[src/rtl/cnt10_load_counter_if.sv]
// Control and data bundle for one cnt10_load_counter decade stage.
// Defining CNT10_LOADERR_EN adds the sticky load_err flag to the bundle.
interface cnt10_load_counter_if #(
  parameter int WIDTH = 8
);
  logic             en;
  logic             load;
  logic [WIDTH-1:0] data;
  logic [WIDTH-1:0] dout;
  logic             cout;
`ifdef CNT10_LOADERR_EN
  logic             load_err;

  modport master (output en, load, data, input dout, cout, load_err);
  modport slave  (input en, load, data, output dout, cout, load_err);
`else
  modport master (output en, load, data, input dout, cout);
  modport slave  (input en, load, data, output dout, cout);
`endif
endinterface

[src/rtl/cnt10_load_counter.sv]
// Modulo-MODULUS up-counter with synchronous reset, parallel load, enable and carry.
// Optional feature macro: CNT10_LOADERR_EN (sticky out-of-range load flag).
module cnt10_load_counter #(
  parameter int MODULUS = 10,
  parameter int WIDTH   = 8
) (
  input  logic                  clk,
  input  logic                  rst,
  cnt10_load_counter_if.slave   bus
);

  localparam logic [WIDTH-1:0] LAST = WIDTH'(MODULUS - 1);
  localparam logic [WIDTH-1:0] ONE  = WIDTH'(1);

  if (MODULUS < 2 || MODULUS > 256 || $clog2(MODULUS) > WIDTH) begin : g_bad_params
    $error("cnt10_load_counter: MODULUS must be 2..256 and MODULUS-1 must fit in WIDTH");
  end

  logic [WIDTH-1:0] count;
  logic             at_last;
  logic             data_ok;

  assign at_last = (count == LAST);
  assign data_ok = (bus.data <= LAST);

  // NOTE: sequential state uses non-blocking assignments so every register
  // samples the pre-edge values; reset is checked inside the clocked branch,
  // so there is deliberately no asynchronous path.
  always_ff @(posedge clk) begin
    if (!rst) begin
      count <= '0;
    end else if (!bus.load) begin
      count <= data_ok ? bus.data : '0;
    end else if (bus.en) begin
      count <= at_last ? '0 : count + ONE;
    end
  end

  assign bus.dout = count;
  // Carry is purely combinational so a cascaded stage sees EN changes in-cycle.
  assign bus.cout = at_last & bus.en;

`ifdef CNT10_LOADERR_EN
  logic load_err_q;

  always_ff @(posedge clk) begin
    if (!rst) begin
      load_err_q <= 1'b0;
    end else if (!bus.load && !data_ok) begin
      load_err_q <= 1'b1;
    end
  end

  assign bus.load_err = load_err_q;
`endif

endmodule

[src/flat_wrapper.sv]
// flat-port wrapper written by rule: the top's interface ports become plain ports
module cnt10_load_counter_flat 
#(
  parameter int MODULUS = 10,
  parameter int WIDTH   = 8
)
  (clk, rst, bus_en, bus_load, bus_data, bus_dout, bus_cout);
  cnt10_load_counter_if #(.WIDTH(WIDTH)) bus_i ();
  input  logic clk;
  input  logic rst;
  input wire logic [$bits(bus_i.en)-1:0] bus_en;
  input wire logic [$bits(bus_i.load)-1:0] bus_load;
  input wire logic [$bits(bus_i.data)-1:0] bus_data;
  output wire logic [$bits(bus_i.dout)-1:0] bus_dout;
  output wire logic [$bits(bus_i.cout)-1:0] bus_cout;
  assign bus_i.en = bus_en;
  assign bus_i.load = bus_load;
  assign bus_i.data = bus_data;
  assign bus_dout = bus_i.dout;
  assign bus_cout = bus_i.cout;
  cnt10_load_counter #(.MODULUS(MODULUS), .WIDTH(WIDTH)) u_core (.clk(clk), .rst(rst), .bus(bus_i));
endmodule
[config.mk]
export PLATFORM = asap7
export DESIGN_NAME = cnt10_load_counter_flat
export DESIGN_NICKNAME = d
export VERILOG_FILES = /design/src/rtl/cnt10_load_counter_if.sv /design/src/rtl/cnt10_load_counter.sv /design/src/flat_wrapper.sv
export SDC_FILE = /design/constraint.sdc
export NUM_CORES = 1
export LEC_CHECK = 0
export BUFFER_PORTS_ARGS = -buffer_cell BUFx4_ASAP7_75t_R
export CAP_MARGIN = 10
export CORE_MARGIN = 2
export CORE_UTILIZATION = 38
export CORNER = WC
export DETAILED_ROUTE_END_ITERATION = 10
export GPL_TIMING_DRIVEN = 0
export PLACE_DENSITY = 0.75
export SETUP_SLACK_MARGIN = 20.0
export SYNTH_ARGS = -nofsm -noshare
export SYNTH_HDL_FRONTEND = slang
export SYNTH_SLANG_ARGS = --single-unit
[constraint.sdc]
# times in ps, capacitances in fF
create_clock -name clk -period 420 [get_ports clk]
set_clock_uncertainty 5 [all_clocks]
set_input_delay 84 -clock clk [delete_from_list [all_inputs] [get_ports clk]]
set_output_delay 84 -clock clk [all_outputs]
set_load 2 [all_outputs]
Word level (Yosys, flattened, before mapping) --
Index checks and enable logic that the tools add are counted.
Word-level totals: flip-flop bits (word level) 8, bits of input ports 12, output and inout bits 9
Cells by class: muxes and demuxes 4, bitwise gates (word level) 1, equality and inequality tests 2, magnitude comparators 1, add/subtract/negate cells 1
Operators by type and width (number):
- $mux W8 | 4
- $add A8 B1 Y8 const B | 1
- $eq A8 B4 Y1 const B | 1
- $le A8 B4 Y1 const B | 1
- $ne A2 B2 Y1 const B | 1
- $and A1 B1 Y1 | 1

Depth between registers and ports, before layout --
depth after elaboration 4, gate-level depth with buffers 6, gate-level depth less buffers 5

Worst setup path after synthesis --
OpenSTA, ideal clock, no wires.
kind register to register, start point register u_core.count[2], in the netlist u_core.bus.dout[2], end point register u_core.count[7], in the netlist u_core.bus.dout[7], period minus slack after synthesis 374.2 ps, arrival 341.7 ps, stages on the path, launching flop included 6, slack 45.8 ps, buffers on the path 0, data required time 387.5 ps, path through DFFHQNx1 OR4x1 AO21x2 OR4x1 XNOR2x1 AND2x4
Between the ends: word-level cells in the longest chain between the ends 4, elaborated cells between the ends (all ways) 5, classes of those cells 1 x add/sub; 1 x eq/ne; 3 x mux
RTL lines:
- from (decl) | RTL line cnt10_load_counter.sv:19 | logic [WIDTH-1:0] count;
- from (signal assigned) | RTL line cnt10_load_counter.sv:33 | count <= data_ok ? bus.data : '0;
- from (signal assigned) | RTL line cnt10_load_counter.sv:35 | count <= at_last ? '0 : count + ONE;
- $add A8 B1 Y8 / $eq A8 B4 Y1 (equally long branches) | RTL line cnt10_load_counter.sv:35, cnt10_load_counter.sv:23
- $mux W8 * | RTL line cnt10_load_counter.sv:35
- $mux W8 * | RTL line cnt10_load_counter.sv:34 | end else if (bus.en) begin
- $mux W8 * | RTL line cnt10_load_counter.sv:32 | end else if (!bus.load) begin
Mark *: on every way between the ends. The rest lies on a longest branch, timed or not. The select of a mux whose other input is x is not followed. A chain may end at the register's enable or synchronous reset.

Worst setup path after layout --
start point register u_core.count[3], in the netlist u_core.bus.dout[3], end point register u_core.count[7], in the netlist u_core.bus.dout[7]
The elaborated chain is that of the path after synthesis.

==> metrics.yaml <==
run_status:
  status: "complete, no violations"
floorplan:
  initial_core_util_pct: 41.1
  die-area_sq_um: 69.3
  die_x_um: 8.32
  core_sq_um: 17.3
  die_y_um: 8.32
  io_pins: 21
  rows: 15
clock_network:
  clock-root-buffer: "BUFx2"
  cts_max_path_buffers: 2
  insertion_delay_ps: 54
  clock_sinks: 8
  clkTransAtPathRegs_ps: 23
  h-tree-depth: 1
  postCtsResizedCells: 0
  cts_buffers: 3
  cts_tree: "built"
  cts_hold_buf: 0
sta:
  rsz0062_at_grt: "false"
  tns_ps: 0
  period_share_pct: 92.2
  tightest_slew_ps: 69.8
  relSlewSlack_pct: 78.2
  fin_ws_ps: 32.8
  fin_crit_ps: 387
  slew_violations: 0
  fin_hold_ws_ps: 65.1
  finalHoldViolCount: 0
  timing.fmax_ghz: 2.58
  setup_violations: 0
finish:
  multi_input_area_sq_um: 4.30
  nets: 106
  synthToLayoutAreaGrowth_pct: 53.4
  largest_reg_flops: 8
  area.sequential_sq_um: 2.33
  num-fill-cells: 104
  n_antenna_cell: 0
  layout-drive-gt1-share_pct: 47.8
worst_setup_path:
  worst-path-max-fanout: 4
  worstSetupStartpoint: "u_core.bus.dout[3]"
  crit_type: "flip-flop to flip-flop"
  max_stage_delay_ps: 81
  rr_startpoint: "u_core.bus.dout[3]"
  worstSetupEndpoint: "u_core.bus.dout[7]"
  end_kind: "flip-flop"
  required_ps: 455
  reg2reg_depth: 6
  worst_setup_path_start_kind: "flip-flop"
  rrSetupSlack_ps: 33
  cpMostUsedCell: "OR4x1"
  crit_slowest_cell: "DFFHQNx1"
  cp.arrival_ps: 422
  worstPathCellList: "BUFx2, OR4x1, AO21x2, OR4x1, XNOR2x1, AND2x4"
  r2r-end: "u_core.bus.dout[7]"
synthesis:
  synth.distinct_cells: 24
  synthArstFlopShare_pct: 0
  synth-adder-area-share_pct: 0
  seq_area_frac_synth_pct: 32.9
  syn_inst: 60
  synth_comb_area_leader: "simple AND/OR/NAND/NOR gates"
  synthTopCellsByCount: "9 x INVx1, 9 x NAND2x1, 8 x AND3x1, 8 x DFFHQNx1"
  synth-seq-cells: 8
  synth_warnings: 1
  synthTopCellsByArea: "DFFHQNx1 33%, NAND2x1 11%, AND3x1 9.9%, INVx1 5.5%, AND2x2 3.7%"
  synth_area_sq_um: 7.10
  syn-num-nets: 72
  synth_top_area_share_pct: 32.9
  ys.flop_type: "DFFHQNx1"
  synthSimpleGateAreaFrac_pct: 42.3
  syn_avg_cell_area_sq_um: 0.118
  synth-xor-area-share_pct: 4.72
  synth-compound-area-share_pct: 13.6
  yosysTopAreaCell: "DFFHQNx1"
placement:
  place_ws_ps: 33.3
  io_buffers: 20
  hpwl_um: 142
  routabilityCongestion: 0.482
power_and_ir_drop:
  ir_worst_vdd_uv: 1170
  p_per_area_mw_per_mm2: 3440
  finalPower_uw: 37.5
  p_leak_uw: 0.159
routing:
  drt_drc_violations_left: 0
  drt_pass1_iterations: 3
  viasPerCell: 5.16
  routedWlPerCell_um: 1.46
  vias: 629
  routed_wl_um: 178
  ant_nets: 0
  drt_iter0_markers: 21
global_route:
  overflow: 0
  grt_pass1_vias: 623
  grt_max_degree: 8
  grt.total_usage_pct: 3.31
  grt_pass1_wl_um: 286
job:
  drv_cap: 0
min_path:
  hold_class: "input port to flip-flop"
## cell usage in the layout, fill, tap and decap left out
cell,netlist,layout
NAND2x1,9,9
AO21x1,1,1
AND2x2,3,3
NOR2x1,1,1
OR4x1,2,2
AO21x2,1,1
AO32x1,2,2
AO222x2,1,1
OAI21x1,1,1
DFFHQNx1,8,8
XNOR2x2,1,1
OA21x2,1,1
AND2x4,1,1
AND3x1,8,8
OR2x2,1,1
AO221x1,1,1
OR5x2,1,1
XNOR2x1,1,1
AND4x2,1,1
BUFx2,1,13
AND4x1,1,1
BUFx4,0,20
INVx1,9,9
OR3x1,3,3
OR5x1,1,1
## logic make-up after synthesis
family / after synthesis
xor+xnor: 2
flops: 8
simple gates: 32
compound gates: 8
buf+inv: 10
## critical path, delay by kind of cell, from the launching register on
| family | cells | cell delay [ps] |
|---|---|---|
| AOI/OAI and AO/OA | 1 | 52 |
| xor gates and xnor gates | 1 | 24 |
| buffers and inverters | 1 | 42 |
| DFF | 1 | 81 |
| and+or+nand+nor | 3 | 168 |
## worst min-delay path by stage
stage,start,endpoint,slack (ps),cells after the start
floorplan,rst,u_core.bus.dout[0],82,1
global placement,u_core.bus.dout[6],u_core.bus.dout[6],107,2
detailed placement,u_core.bus.dout[6],u_core.bus.dout[6],108,2
CTS,rst,u_core.bus.dout[1],65,2
global route,rst,u_core.bus.dout[1],63,2
finish,rst,u_core.bus.dout[1],65,2
## per-stage QoR
step	utilization, %	instances	area [sq um]
after floorplan	-	60	7.10
after global placement	58.0	110	10.0
after detailed placement	58.0	110	10.0
after CTS	61.4	118	10.6
after global routing	63.0	122	10.9
final	63.0	122	10.9
## area by class of cell
class | instances | area share, %
multi-input cells | 42 | 39.5
repair buffers | 29 | 24.8
flip-flops and latches | 8 | 21.4
well taps | 30 | 8.03
inverters | 9 | 3.61
clock buffers | 3 | 2.01
plain buffers | 1 | 0.669
## layer usage
metal	share of wire (%)	vias to the layer above	track usage (%)	wire length, um
M5	10	0	2.19	18
M2	32	294	5.89	57
M4	13	13	1.98	23
M3	44	48	6.26	79
M7	0	-	0	0
M6	0	0	0	0
M1	-	274	-	-
## report_power, final
group	internal [uW]	leakage [uW]	switching, uW	total (uW)
clock	5.66	0.00283	5.58	11.2
combinational	4.47	0.136	3.14	7.74
sequential	18.3	0.0205	0.229	18.5
total	28.4	0.159	8.95	37.5
## what timing repair did
action	CTS	global route
endpoints found under the setup margin	1	1
endpoints found under the hold margin	0	0
setup buffers	5	4
Power figures use the tool's default switching activity.
